$ cat config.mk
export PLATFORM = ihp-sg13g2
export DESIGN_NAME = store_bus_writer
export DESIGN_NICKNAME = d
export VERILOG_FILES = /design/src/rtl/store_bus_writer.sv
export SDC_FILE = /design/constraint.sdc
export NUM_CORES = 1
export LEC_CHECK = 0
export ABC_AREA = 1
export BUFFER_PORTS_ARGS = -buffer_cell sg13g2_buf_1
export CAP_MARGIN = 20
export CORE_UTILIZATION = 50
export CTS_CLUSTER_DIAMETER = 60
export DETAILED_ROUTE_END_ITERATION = 16
export GPL_TIMING_DRIVEN = 0
export PLACE_DENSITY_LB_ADDON = 0.05
export SETUP_SLACK_MARGIN = 0.5
export SLEW_MARGIN = 20
export SYNTH_ARGS = -nofsm -noshare
export SYNTH_HDL_FRONTEND = slang
export SYNTH_SLANG_ARGS = --single-unit
$ cat constraint.sdc
create_clock -name clk -period 1.83 [get_ports clk]
set_clock_uncertainty 0.05 [all_clocks]
set_input_delay 0.183 -clock clk [delete_from_list [all_inputs] [get_ports clk]]
set_output_delay 0.183 -clock clk [all_outputs]
set_load 0.005 [all_outputs]
$ cat src/rtl/store_bus_writer.sv
// Store path to the data-memory write port: lane-aligns SB/SH/SW data, builds byte
// enables, and splits word-crossing stores into two word-aligned valid/ready beats.
module store_bus_writer #(
    parameter int DATA_WIDTH = 32,
    parameter int ADDR_WIDTH = 32
) (
    input  logic                  clk,
    input  logic                  rst_n,
    input  logic                  st_valid,
    output logic                  st_ready,
    input  logic [2:0]            MEM_Funct3,
    input  logic [ADDR_WIDTH-1:0] st_addr,
    input  logic [DATA_WIDTH-1:0] st_wdata,
    output logic                  st_done,
    output logic                  st_err,
    output logic                  st_split,
    output logic                  bus_valid,
    input  logic                  bus_ready,
    output logic [ADDR_WIDTH-1:0] bus_addr,
    output logic [DATA_WIDTH-1:0] bus_wdata,
    output logic [3:0]            bus_be
);

    typedef enum logic [1:0] {IDLE, BEAT0, BEAT1, RESP} state_t;

    state_t                  state_reg;
    logic [ADDR_WIDTH-1:0]   beat1_addr_reg;
    logic [DATA_WIDTH-1:0]   beat1_wdata_reg;
    logic [3:0]              beat1_be_reg;
    logic                    split_reg;

    logic                    legal;
    logic [3:0]              size_mask;
    logic [DATA_WIDTH-1:0]   data_sel;
    logic [2*DATA_WIDTH-1:0] d64;
    logic [7:0]              be8;
    logic [ADDR_WIDTH-1:0]   beat0_addr;
    logic [ADDR_WIDTH-1:0]   beat1_addr;

    // Size decode; data is zero-extended so unused lanes are driven to 0.
    always_comb begin
        legal     = 1'b1;
        size_mask = 4'b0000;
        data_sel  = '0;
        case (MEM_Funct3)
            3'b000: begin
                size_mask = 4'b0001;
                data_sel  = {24'b0, st_wdata[7:0]};
            end
            3'b001: begin
                size_mask = 4'b0011;
                data_sel  = {16'b0, st_wdata[15:0]};
            end
            3'b010: begin
                size_mask = 4'b1111;
                data_sel  = st_wdata;
            end
            default: legal = 1'b0;
        endcase
    end

    assign d64        = {{DATA_WIDTH{1'b0}}, data_sel} << {st_addr[1:0], 3'b000};
    assign be8        = {4'b0000, size_mask} << st_addr[1:0];
    assign beat0_addr = {st_addr[ADDR_WIDTH-1:2], 2'b00};
    // Upper-word address wraps naturally at the top of the address space.
    assign beat1_addr = beat0_addr + ADDR_WIDTH'(4);

    assign st_ready = (state_reg == IDLE);

    always_ff @(posedge clk or negedge rst_n) begin
        if (!rst_n) begin
            state_reg       <= IDLE;
            beat1_addr_reg  <= '0;
            beat1_wdata_reg <= '0;
            beat1_be_reg    <= '0;
            split_reg       <= 1'b0;
            st_done         <= 1'b0;
            st_err          <= 1'b0;
            st_split        <= 1'b0;
            bus_valid       <= 1'b0;
            bus_addr        <= '0;
            bus_wdata       <= '0;
            bus_be          <= '0;
        end else begin
            st_done  <= 1'b0;
            st_err   <= 1'b0;
            st_split <= 1'b0;
            case (state_reg)
                IDLE: begin
                    if (st_valid) begin
                        if (!legal) begin
                            state_reg <= RESP;
                            st_done   <= 1'b1;
                            st_err    <= 1'b1;
                        end else begin
                            state_reg       <= BEAT0;
                            bus_valid       <= 1'b1;
                            bus_addr        <= beat0_addr;
                            bus_wdata       <= d64[DATA_WIDTH-1:0];
                            bus_be          <= be8[3:0];
                            beat1_addr_reg  <= beat1_addr;
                            beat1_wdata_reg <= d64[2*DATA_WIDTH-1:DATA_WIDTH];
                            beat1_be_reg    <= be8[7:4];
                            split_reg       <= |be8[7:4];
                        end
                    end
                end
                BEAT0: begin
                    if (bus_ready) begin
                        if (split_reg) begin
                            state_reg <= BEAT1;
                            bus_addr  <= beat1_addr_reg;
                            bus_wdata <= beat1_wdata_reg;
                            bus_be    <= beat1_be_reg;
                        end else begin
                            state_reg <= RESP;
                            bus_valid <= 1'b0;
                            bus_addr  <= '0;
                            bus_wdata <= '0;
                            bus_be    <= '0;
                            st_done   <= 1'b1;
                        end
                    end
                end
                BEAT1: begin
                    if (bus_ready) begin
                        state_reg <= RESP;
                        bus_valid <= 1'b0;
                        bus_addr  <= '0;
                        bus_wdata <= '0;
                        bus_be    <= '0;
                        st_done   <= 1'b1;
                        st_split  <= 1'b1;
                    end
                end
                RESP: state_reg <= IDLE;
                default: state_reg <= IDLE;
            endcase
        end
    end

endmodule

==> results of run 1 <==
final cells by class:
class                      count  area, µm²  share of cell area (%)
buffer                        48       1140                    6.21
timing repair buffer         348       4150                    22.6
tie                            2       14.5                  0.0790
inverter                      96        591                    3.22
clock buffer                  49       1500                    8.19
sequential                   129       6320                    34.4
multi-input combinational    475       4630                    25.2
clock inverter                 1       5.44                  0.0296
worst register-to-register path, delay by kind of cell (launching register included):
family | cells | stage delay [ns]
AND/OR/NAND/NOR | 4 | 0.39
buffers and inverters | 7 | 0.66
flip-flops | 1 | 0.19
AO/OA/AOI/OAI | 1 | 0.11
cells by family after synthesis:
kind of cell	after synthesis	share of synthesized area, %
and+or+nand+nor	212	14.4
AOI/OAI and AO/OA	249	21.2
muxes	1	0.158
other	1	0.0631
DFF	129	55.0
buffers and inverters	144	7.62
xor gates and xnor gates	13	1.64
routing by layer:
layer   routed length [µm]  part of all wire, %  vias up  GRT usage (%)
Metal5                 114                 0.29        -              0
Metal3               16200                   41      605           20.8
Metal2               18800                   48     3641           32.0
Metal1                   -                    -     3452              -
Metal4                4430                   11       15          0.644
cells in the final DEF (no fill, tap or decap), types with 16 or more instances in the layout:
master / synthesis / routed
sg13g2_buf_1: 48 / 268
sg13g2_a21oi_1: 72 / 57
sg13g2_nand2_1: 123 / 89
sg13g2_nand2_2: 1 / 35
sg13g2_inv_1: 95 / 83
sg13g2_nor2_2: 0 / 23
sg13g2_a22oi_1: 78 / 78
sg13g2_dlygate4sd3_1: 0 / 16
sg13g2_buf_16: 0 / 60
sg13g2_buf_8: 0 / 63
sg13g2_dfrbpq_1: 129 / 127
sg13g2_nor2_1: 48 / 25
sg13g2_o21ai_1: 91 / 91
sg13g2_buf_2: 0 / 31
metrics by stage:
stage	total power (W)	TNS, ns	utilization (%)	setup WS [ns]
5_1_grt	0.0159	-2.04	82.4	-0.296
2_1_floorplan	0.00703	-0.00592	-	-0.00592
6_report	0.0153	-0.600	82.4	-0.170
3_5_place_dp	0.00833	-9.94	58.6	-0.534
4_1_cts	0.0129	0	72.6	0.213
3_3_place_gp	0.00804	-211.92	56.2	-1.68
what timing repair did:
action | CTS | global route
resized for setup | 155 | 201
hold buffers | 16 | 0
endpoints found under the setup margin | 121 | 119
pin swaps | 24 | 98
gates cloned | 0 | 0
hold endpoints to repair | 16 | 0
setup buffers | 73 | 47
path summary, 6_finish.rpt:
kind	start	endpoint	slack [ns]	depth (start not counted)
min in group asynchronous	rst_n	bus_wdata[29]$_DFFE_PN0P_	0.11	2
max in group asynchronous	rst_n	bus_be[0]$_DFFE_PN0P_	0.79	6
setup / recovery	st_addr[3]	beat1_addr_reg[5]$_DFFE_PN0P_	-0.17	27
hold / removal	st_wdata[31]	beat1_wdata_reg[23]$_DFFE_PN0P_	0.02	3
setup reg to reg	state_reg[0]$_DFFE_PN0P_	beat1_addr_reg[5]$_DFFE_PN0P_	0.27	12
hold reg to reg	bus_addr[5]$_DFFE_PN0P_	bus_addr[5]$_DFFE_PN0P_	0.24	2
power groups by stage:
stage / logic (W) / registers [W] / clock network (W)
2_1_floorplan: 0.00145 / 0.00559 / 0
3_3_place_gp: 0.00239 / 0.00565 / 0
3_5_place_dp: 0.00268 / 0.00565 / 0
4_1_cts: 0.00358 / 0.00564 / 0.00365
5_1_grt: 0.00625 / 0.00577 / 0.00384
6_report: 0.00591 / 0.00571 / 0.00371
==> summary by stage, run 1 <==
Critical path
The buffering stage count on the worst path with inverters included is 23. The critical path class is in -> reg. The worst path arrival time is 2.16 ns. The largest single stage delay on the critical path is 0.13 ns. The slowest stage of the critical path belongs to the cell sg13g2_nand3_1. The critical path's most frequent cell is sg13g2_buf_1. The kind of start point of the critical path is an input pin. Grouping stages by cell kind, the critical path spends the most delay in buffers and inverters. At the worst endpoint, the required time is 1.99 ns. Along the worst path, the maximum fanout reaches 3. The worst setup path is captured at a flop.

Yosys
The dominant register cell in the synthesized netlist is sg13g2_dfrbpq_1. The register area share after synthesis is 55.0%. The mean instance size in the synthesized netlist is 15.4 µm². The netlist area before placement is 0.0115 mm². The number of warning messages in the yosys log is 1. Of all cell types, the one taking the most synthesized area is sg13g2_dfrbpq_1. Among all cell types in the netlist, the one instantiated most often is sg13g2_dfrbpq_1. The commonest cells after synthesis are 129 x sg13g2_dfrbpq_1, 123 x sg13g2_nand2_1, 95 x sg13g2_inv_1.

The number of flip-flops and latches in the synthesized netlist is 129. After synthesis, the netlist uses 25 different library cells. In this run the biggest area consumer among cell types represents 55.0% of the synthesized area. By area the synthesized netlist is led by sg13g2_dfrbpq_1 55%, sg13g2_nand2_1 7.8%, sg13g2_a22oi_1 7.4%. The cell count after synthesis is 749.

Pwr
Dividing total power by cell area gives a power density of 834 mW/mm². VDD sags by at most 16400 µV. The internal power consumption is 0.0113 W. Combinational cells account for 38.6% of the total power. The leakage power is 458 nW. In this run, the clock network consumes 24.2% of the power. The switching part of the total power is 26.5%. Registers are responsible for 37.2% of the overall power. The switching power is 0.00406 W.

STA
The smallest hold slack is 0.0245 ns. The max-fanout violation count came to 1. At the pin with the least slew margin, the transition time is 0.389 ns. The final critical path takes up 109% of the cycle. The count of final hold-check violations is 0.

Setup repair after global routing could not meet its margin everywhere. The max-slew violation count came to 0. The worst slew margin relative to its limit is 84.5%. The maximum operating frequency is 500 MHz. Setup violations remaining at the end of the flow were counted as 9. The worst path setup slack after routing is -0.170 ns.

For the finished layout, the period the worst path requires is 2.00 ns.

Cells and area
0 antenna diodes ended up in the layout. The layout filler cell count is 744. The register with the most flip-flops in the layout has 32 of them. Excluding fillers, the count of instances in the completed layout stands at 1148. From synthesis to final layout, the design area changed by 59.6%. The number of nets in the layout is 1220. After routing the design area is 0.0184 mm². Of the cells placed in the final design, the portion with a size suffix greater than 1 is 22.6%.

GRT
The via count of the first global-routing pass came to 7105. The global-route usage over all layers is 13.1%. The wire length of the first global-routing pass is 51000 µm.

After global routing the overflow that remains totals 0. The pin count of the biggest net entering global routing is 17. The initial antenna violation count is 0.

Die
The effective utilization at floorplan is 51.6%. The number of top-level pins is 144. The die extent in y is 187 µm. The total die area is 0.0348 mm². The area of the placeable core is 0.0223 mm².

The inserted tap cell count is 0. The die outline width is 187 µm. The number of placement rows is 39.

Drt
The number of design rule violations left after detail routing is 0. The number of vias per cell after detailed routing is 6.72. Across all layers, the routed design uses 7713 vias. Dividing the detail-routed wire length by the instance count gives 34.4 µm.

The post-detailed-routing wire length is 39500 µm. The initial detailed-routing violation count is 852. The number of nets with antenna violations after routing is 0.

The pre-antenna-repair detailed-routing pass consisted of 5 iterations.

Clocking
The clock reaches the later pin of the worst-skew pair after 0.37 ns. The TritonCTS clock tree is built. The library cell used as clock root buffer is sg13g2_buf_8. The H-tree was split into 5 levels. The clock transition at the registers of the reported paths is 0.03 ns. The number of buffers created by CTS is 49. The longest clock path from root to sink contains 3 buffers. Clock tree synthesis found a total of 129 sinks.

Placement
The number of instances in the placed design is 962. The global placement routability congestion is 0.520. The number of input and output port buffers inserted is 139. The area after detailed placement is 0.0131 mm².

The half-perimeter wire length after detailed placement is 24100 µm.

Run status
The checks that failed: fanout limit, setup timing. The run finished, with violations left.

Worst hold path
The class of the most critical hold timing path is in -> reg.

Flow run
Across the run, the number of max-cap violations was 0.
No activity file was read; power rests on OpenSTA's default activity.
==> run 2, diff against run 1 <==
--- a/config.mk
+++ b/config.mk
@@ -5,7 +5,6 @@
 export SDC_FILE = /design/constraint.sdc
 export NUM_CORES = 1
 export LEC_CHECK = 0
-export ABC_AREA = 1
 export BUFFER_PORTS_ARGS = -buffer_cell sg13g2_buf_1
 export CAP_MARGIN = 20
 export CORE_UTILIZATION = 50
==> run 2 against run 1 <==
Compared with the run above: the flow finishes with violations (fanout limit); critical path depth down 16; global-route usage fell by 1.0 points; non-clock buffer count fell by 71; largest cell class unchanged.
==> summary by stage, run 2 <==
Placement
The number of instances in the placed design is 943 (-2.0%). The area after detailed placement was 0.0135 mm² (+3.0%). The global placement routability congestion came to 0.551 (+5.8%). The number of input and output port buffers inserted is 137 (-1.4%). The half-perimeter wire length after detailed placement is 24500 µm (+1.7%).

Cells and area
The design area is 0.0162 mm² (-12%). The flip-flop count of the largest register after layout is 32 (unchanged). The library cells used most frequently in the layout, excluding fill and tap cells, are 221 x sg13g2_buf_1, 131 x sg13g2_o21ai_1, 129 x sg13g2_dfrbpq_1.

The number of antenna cells inserted is 0 (unchanged). The number of nets in the layout is 1114 (-8.7%). The core occupancy in the finished layout is 69.6% (-13 points). The layout filler cell count is 1094 (+47%). The area growth from synthesis to layout is 35.8%. The share of post-route cells with drive strength above 1 was 14.2% (-8.4 points). The most common cell after layout, fill and taps aside is sg13g2_buf_1.

The count of placed standard cells in the final layout, fillers left out is 1042 (-9.2%).

Critical path
The worst path arrival time is 1.58 ns (-0.58 ns). The critical path class is reg -> reg. The worst reg2reg path depth is 11 (-1).

The startpoint identified for the worst register-to-register timing path is state_reg[1]$_DFFE_PN0P_. The kind of start point of the critical path is a flop. Tracing the worst setup path back leads to its startpoint at state_reg[1]$_DFFE_PN0P_.

The maximum cell stage delay along the critical path is 0.17 ns (+0.04 ns). The required time of the worst setup path is 2.01 ns (+0.02 ns). The worst reg2reg path endpoint is bus_wdata[28]$_DFFE_PN0P_.

The cell with the biggest individual delay on the critical path is sg13g2_dfrbpq_1. Walking the worst path, the cells encountered are buf_2 -> buf_8 -> xor2_1 -> buf_2 -> nor2_1 -> buf_2 -> buf_8 -> and2_1 -> buf_8 -> a22oi_1 -> o21ai_1. The biggest fanout along the worst timing path was 8 (+5). The reg2reg setup slack came to 0.42 ns (+0.15 ns). The worst setup path is captured at a flop.

Run status
The run finished, with violations left. The checks that failed: fanout limit.

Pwr
The leakage power came to 571 nW (+25%). The power density over the cells is 777 mW/mm² (-6.8%). The largest voltage drop on the vdd net is 10300 µV (-38%).

Yosys
The register area share after synthesis is 53.1% (-1.9 points). Yosys attributes the largest share of cell area to sg13g2_dfrbpq_1 53%, sg13g2_o21ai_1 10%, sg13g2_nand2_1 7.3%. The share of the synthesized area in the top cell type is 53.1% (-1.9 points). The fraction of synthesized area in multiplexers is 1.22% (+1.1 points). The number of flip-flops and latches in the synthesized netlist is 129 (unchanged). The netlist area before placement is 0.0119 mm² (+3.5%). The largest family of logic cells by synthesized area is compound AO/OA/AOI/OAI gates. The dominant register cell in the synthesized netlist is sg13g2_dfrbpq_1. The number of warning messages in the yosys log is 1 (unchanged). The area fraction in and, or, nand and nor cells after synthesis is 14.5% (+0.10 points). The number of distinct standard cells referenced by the synthesized netlist is 30 (+20%). The cell count after synthesis came to 730 (-2.5%).

The xor and xnor fraction of the mapped netlist area is 3.78% (+2.1 points). The compound-gate portion of the synthesized area is 20.6% (-0.57 points). The commonest cells after synthesis are 131 x sg13g2_o21ai_1, 129 x sg13g2_dfrbpq_1, 120 x sg13g2_nand2_1. The mean instance size in the synthesized netlist came to 16.3 µm² (+6.2%). The most common cell in the synthesized netlist is sg13g2_o21ai_1. The synthesized design spends more area on one cell type than any other, namely sg13g2_dfrbpq_1.

Die
The number of top-level pins is 144 (unchanged). The inserted tap cell count is 0 (unchanged). The area of the placeable core is 0.0232 mm² (+4.2%).

The die outline width came to 189 µm (+1.4%). The die extent in y is 189 µm (+1.4%). The number of placement rows was 40 (+2.6%). The effective utilization at floorplan is 51.3% (-0.33 points). The total die area came to 0.0358 mm² (+2.9%).

STA
The max-fanout violation count is 1 (unchanged). The max-slew violation count is 0 (unchanged). The maximum operating frequency came to 711 MHz (+42%). The worst slew margin relative to its limit is 82.3% (-2.2 points). The total setup violations reported at the end of the flow is 0 (-9). Setup repair after global routing could not meet its margin everywhere. The time the worst path needs with I/O delays and setup is 1.41 ns (-0.594 ns).

The share of the clock period used by the worst path after layout is 76.9% (-32 points). The count of final hold-check violations is 0 (unchanged). The pin slew with the least headroom to its limit was 0.444 ns (+0.0555 ns).

Flow run
The count of maximum capacitance violations is 0 (unchanged).

Worst hold path
The class of the most critical hold timing path is in -> reg. The worst hold path begins at st_wdata[26]. The sink of the worst hold path is beat1_wdata_reg[18]$_DFFE_PN0P_. The instance count along the most critical hold path is 3 (unchanged).

GRT
The pin count of the biggest net entering global routing was 17 (unchanged). The initial antenna violation count is 0 (unchanged). The via count of the first global-routing pass is 6809 (-4.2%).

The global-route usage over all layers is 12.1% (-1.0 points). The aggregate global routing overflow was 0 (unchanged). The wire length of the first global-routing pass is 48900 µm (-4.1%).

Clocking
The clock tree buffer depth is 3 (unchanged). The clock transition at the registers of the reported paths is 0.02 ns (about the same). The total clock sinks is 129 (unchanged). TritonCTS built the clock tree. The insertion delay of the later-clocked pin in the worst-skew pair is 0.37 ns (about the same). The library cell used as clock root buffer is sg13g2_buf_8.

The number of buffers created by CTS came to 49 (unchanged). The number of H-tree branching levels came to 5 (unchanged).

Drt
The number of vias per cell after detailed routing was 6.43 (-4.3%). The detailed-route via count is 6703 (-13%). The post-detailed-routing wire length is 32200 µm (-18%). The count of TritonRoute iterations in the first routing pass is 5 (unchanged). The average routed wire per standard cell is 30.9 µm (-10%).

The initial detailed-routing violation count is 416 (-51%). The number of design rule violations left after detail routing is 0 (unchanged). The number of nets with antenna violations after routing came to 0 (unchanged).
[run 2: kinds of logic (layout without fill, tap and decap cells)]
group	after synthesis	count (layout)
xor+xnor	31	31
flops	129	129
buf+inv	106	417
mux	8	8
other cells	1	2
simple gates	205	205
compound gates	250	250
[run 2: metrics by stage]
| stage | hold WS, ns | setup TNS, ns | setup WS (ns) | total power [W] |
|---|---|---|---|---|
| 2_1_floorplan | 0.213 | 0 | 0.599 | 0.00700 |
| 3_3_place_gp | 0.221 | -213.68 | -1.70 | 0.00798 |
| 3_5_place_dp | 0.225 | -2.53 | -0.112 | 0.00822 |
| 4_1_cts | 0.000667 | 0 | 0.466 | 0.0124 |
| 5_1_grt | 0.00310 | 0 | 0.355 | 0.0131 |
| 6_report | 0.0163 | 0 | 0.423 | 0.0126 |
[run 2: area by class of cell]
class	count	area, µm²	share of cell area (%)
Buffer	64	706	4.36
Clock buffer	49	1500	9.30
Clock inverter	1	5.44	0.0337
Inverter	42	229	1.41
Multi-Input combinational cell	494	4810	29.7
Sequential cell	129	6320	39.1
Tie cell	2	14.5	0.0897
Timing Repair Buffer	261	2590	16.0
[run 2: worst max-delay path, delay by kind of cell (launching register included)]
| kind | cells | cell delay [ns] |
|---|---|---|
| buffers and inverters | 6 | 0.56 |
| flip-flops | 1 | 0.17 |
| AO/OA/AOI/OAI | 2 | 0.21 |
| XOR/XNOR | 1 | 0.11 |
| AND/OR/NAND/NOR | 2 | 0.17 |
[run 2: how the worst max path moves through the flow]
| stage | to | slack [ns] |
|---|---|---|
| finish | bus_wdata[28]$_DFFE_PN0P_ | 0.42 |
| CTS | beat1_wdata_reg[21]$_DFFE_PN0P_ | 0.47 |
| global placement | bus_addr[20]$_DFFE_PN0P_ | -1.70 |
| global route | bus_wdata[28]$_DFFE_PN0P_ | 0.36 |
| detailed placement | bus_wdata[23]$_DFFE_PN0P_ | -0.11 |
| floorplan | beat1_addr_reg[27]$_DFFE_PN0P_ | 0.60 |
[run 2: power breakdown]
group | total, W | switching, W | internal (W)
clock | 0.00364 | 0.00106 | 0.00259
sequential | 0.00561 | 0.000320 | 0.00528
combinational | 0.00332 | 0.00180 | 0.00153
total | 0.0126 | 0.00317 | 0.00940
[run 2: repair_timing]
action	4_1_cts	5_1_grt
setup buffers	20	14
setup endpoints to repair	121	116
hold buffers	15	0
gates resized for setup	89	41
hold endpoints to repair	17	0
pin swaps	21	18
[run 2: routing by layer]
layer	up-vias	wire [µm]	global-route usage (%)
Metal1	3281	-	-
Metal3	316	14800	19.5
Metal2	3104	15200	29.1
Metal4	2	2190	0.809
Metal5	-	2	0
==> run 3, diff against run 2 <==
==> constraint.sdc (replaced) <==
create_clock -name clk -period 1.25 [get_ports clk]
set_clock_uncertainty 0.05 [all_clocks]
set_input_delay 0.125 -clock clk [delete_from_list [all_inputs] [get_ports clk]]
set_output_delay 0.125 -clock clk [all_outputs]
set_load 0.005 [all_outputs]
==> run 3 against run 2 <==
Compared with the run above: the flow finishes with violations (fanout limit, setup timing); non-clock buffer count grew 125; critical path type unchanged; setup slack worse by 0.77 ns; largest power group is now combinational cells; sequential power grew 50%; combinational power rose to 2.7 times the previous value; total power up 82%; core utilization rose by 15 points.
==> summary by stage, run 3 (synthesis results as in run 2) <==
Run status
The flow ran to the end, but the final reports show violations. The final reports fail on fanout limit, setup timing.

Drt
The number of vias per cell after detailed routing is 7.03 (+9.3%). The count of TritonRoute iterations in the first routing pass is 5 (unchanged). The length of routed Metal3 wiring is 18600 µm (+26%). The routed length on Metal2 came to 20400 µm (+34%). The number of design rule violations left after detail routing was 0 (unchanged).

The average routed wire per standard cell is 37.9 µm (+23%). The detailed-route via count is 8202 (+22%). The Metal4 wire length was 5200 µm (+140%). The initial detailed-routing violation count is 918 (+120%).

The number of nets with antenna violations after routing came to 0 (unchanged). The post-detailed-routing wire length came to 44300 µm (+37%).

STA
The time the worst path needs with I/O delays and setup is 1.60 ns (+0.189 ns). The share of the clock period used by the worst path after layout is 128% (+51 points). The max-slew violation count is 0 (unchanged).

The max-fanout violation count is 1 (unchanged). The pin slew with the least headroom to its limit came to 0.485 ns (+0.0405 ns). The worst path setup slack after routing is -0.346 ns (-0.769 ns). Setup repair after global routing could not meet its margin everywhere. The total setup violations reported at the end of the flow is 119 (+119).

The maximum operating frequency is 627 MHz (-12%). The sum of negative setup slack is -24.35 ns (-24.35 ns). The worst slew margin relative to its limit came to 80.7% (-1.6 points).

The smallest hold slack came to 0.00243 ns (-0.0139 ns). The count of final hold-check violations is 0 (unchanged).

GRT
The Metal2 usage in global routing is 35.6% (+6.5 points). The initial antenna violation count is 0 (unchanged). The via count of the first global-routing pass is 7694 (+13%).

The fraction of Metal3 tracks used by global routing is 22.3% (+2.8 points). The global-route usage over all layers was 14.5% (+2.4 points). The pin count of the biggest net entering global routing is 17 (unchanged).

The most utilized layer in the global route result is Metal2. The wire length of the first global-routing pass came to 58300 µm (+19%). The aggregate global routing overflow is 0 (unchanged). The Metal4 global-route usage came to 1.63% (+0.82 points).

Critical path
The worst setup path is of the reg -> reg kind. The maximum cell stage delay along the critical path was 0.28 ns (+0.11 ns). The worst path arrival time is 1.78 ns (+0.20 ns). The buffering stage count on the worst path with inverters included is 6 (unchanged).

Grouping stages by cell kind, the critical path spends the most delay in buffers and inverters. The biggest fanout along the worst timing path is 4 (-4). The worst setup path is launched from a flop. The kind of end point of the critical path is a flop. The critical path goes through buf_8 -> buf_16 -> xor2_1 -> buf_2 -> nor2_2 -> buf_2 -> buf_8 -> buf_1 -> a221oi_1 -> o21ai_1. The required time of the worst setup path is 1.43 ns (-0.58 ns). On the critical path, the stage with the largest delay is an instance of sg13g2_a221oi_1.

Die
The number of top-level pins is 144 (unchanged). The total die area came to 0.0358 mm² (unchanged). The die extent in y was 189 µm (unchanged). The area of the placeable core is 0.0232 mm² (unchanged). The die outline width is 189 µm (unchanged).

The inserted tap cell count was 0 (unchanged). The effective utilization at floorplan is 51.3% (unchanged). The number of placement rows came to 40 (unchanged).

Placement
The area after detailed placement is 0.0136 mm² (+1.0%). The global placement routability congestion is 0.540 (-1.9%). The number of instances in the placed design is 942 (-0.11%). The number of input and output port buffers inserted was 137 (unchanged). The half-perimeter wire length after detailed placement is 24700 µm (+0.98%). The post-place setup slack is -0.724 ns (-0.612 ns).

Cells and area
The number of antenna cells inserted is 0 (unchanged). In the layout the commonest cells are 182 x sg13g2_buf_1, 131 x sg13g2_o21ai_1, 106 x sg13g2_buf_8. The layout filler cell count was 714 (-35%).

The share of post-route cells with drive strength above 1 is 29.3% (+15 points). The number of nets in the layout was 1239 (+11%). The area growth from synthesis to layout is 65.2%.

The count of placed standard cells in the final layout, fillers left out is 1167 (+12%). The design area is 0.0197 mm² (+22%). The flip-flop count of the largest register after layout came to 32 (unchanged). The most common cell after layout, fill and taps aside is sg13g2_buf_1.

Clocking
The number of buffers created by CTS is 49 (unchanged). The total clock sinks is 129 (unchanged). The clock transition at the registers of the reported paths came to 0.03 ns (about the same). The number of H-tree branching levels is 5 (unchanged). The clock tree buffer depth is 3 (unchanged). TritonCTS built the clock tree. The library cell used as clock root buffer is sg13g2_buf_8. The insertion delay of the later-clocked pin in the worst-skew pair is 0.37 ns (about the same).

Pwr
The leakage power came to 474 nW (-17%). The largest voltage drop on the vdd net came to 13400 µV (+30%). The power density over the cells was 1160 mW/mm² (+50%).

Flow run
The count of maximum capacitance violations is 0 (unchanged).

Worst hold path
In this run the worst hold path is classified as in -> reg.
run 3: where the power goes:
part,internal (W),switching (W),total (W)
Sequential,0.00781,0.000612,0.00843
Clock,0.00379,0.00163,0.00543
Combinational,0.00512,0.00391,0.00903
Total,0.0167,0.00616,0.0229
run 3: per-stage QoR:
stage / util (%) / power [W]
after floorplan: - / 0.0104
after global placement: 56.2 / 0.0118
after detailed placement: 58.5 / 0.0122
after CTS: 81.1 / 0.0211
after global routing: 84.7 / 0.0235
final: 84.7 / 0.0229
run 3: worst reg2reg max path, stage delays in order, from the launching register on:
cell	delay [ns]
sg13g2_dfrbpq_1	0.20
sg13g2_buf_8	0.10
sg13g2_buf_16	0.07
sg13g2_xor2_1	0.15
sg13g2_buf_2	0.15
sg13g2_nor2_2	0.04
sg13g2_buf_2	0.10
sg13g2_buf_8	0.08
sg13g2_buf_1	0.08
sg13g2_a221oi_1	0.28
sg13g2_o21ai_1	0.15
run 3: layer usage:
metal   part of all wire, %  vias up
Metal2                   46     3951
Metal4                   12       25
Metal5                 0.17        -
Metal3                   42      682
Metal1                    -     3544
run 3: path summary, 6_finish.rpt:
path,start,endpoint,slack [ns],cells after the start
min in group asynchronous,rst_n,bus_wdata[23]$_DFFE_PN0P_,0.04,2
hold reg to reg,beat1_addr_reg[9]$_DFFE_PN0P_,beat1_addr_reg[9]$_DFFE_PN0P_,0.24,2
hold / removal,st_addr[8],beat1_addr_reg[8]$_DFFE_PN0P_,0.002,3
setup / recovery,state_reg[1]$_DFFE_PN0P_,bus_be[2]$_DFFE_PN0P_,-0.35,10
setup reg to reg,state_reg[1]$_DFFE_PN0P_,bus_be[2]$_DFFE_PN0P_,-0.35,10
max in group asynchronous,rst_n,st_err$_DFF_PN0_,0.46,5
run 3: final cells by class:
type                       instances  area [µm²]  area share (%)
clock buffer                      49        1500            7.65
tie                                2        14.5          0.0738
timing repair buffer             386        5270            26.8
clock inverter                     1        5.44          0.0277
sequential                       129        6390            32.5
multi-input combinational        494        4950            25.2
buffer                            64        1300            6.62
inverter                          42         229            1.16
run 3: what timing repair did:
action | CTS | global route
endpoints found under the hold margin | 78 | 0
hold buffers | 57 | 0
pin swaps | 73 | 59
setup buffers | 83 | 35
endpoints found under the setup margin | 269 | 229
gates resized for setup | 312 | 100
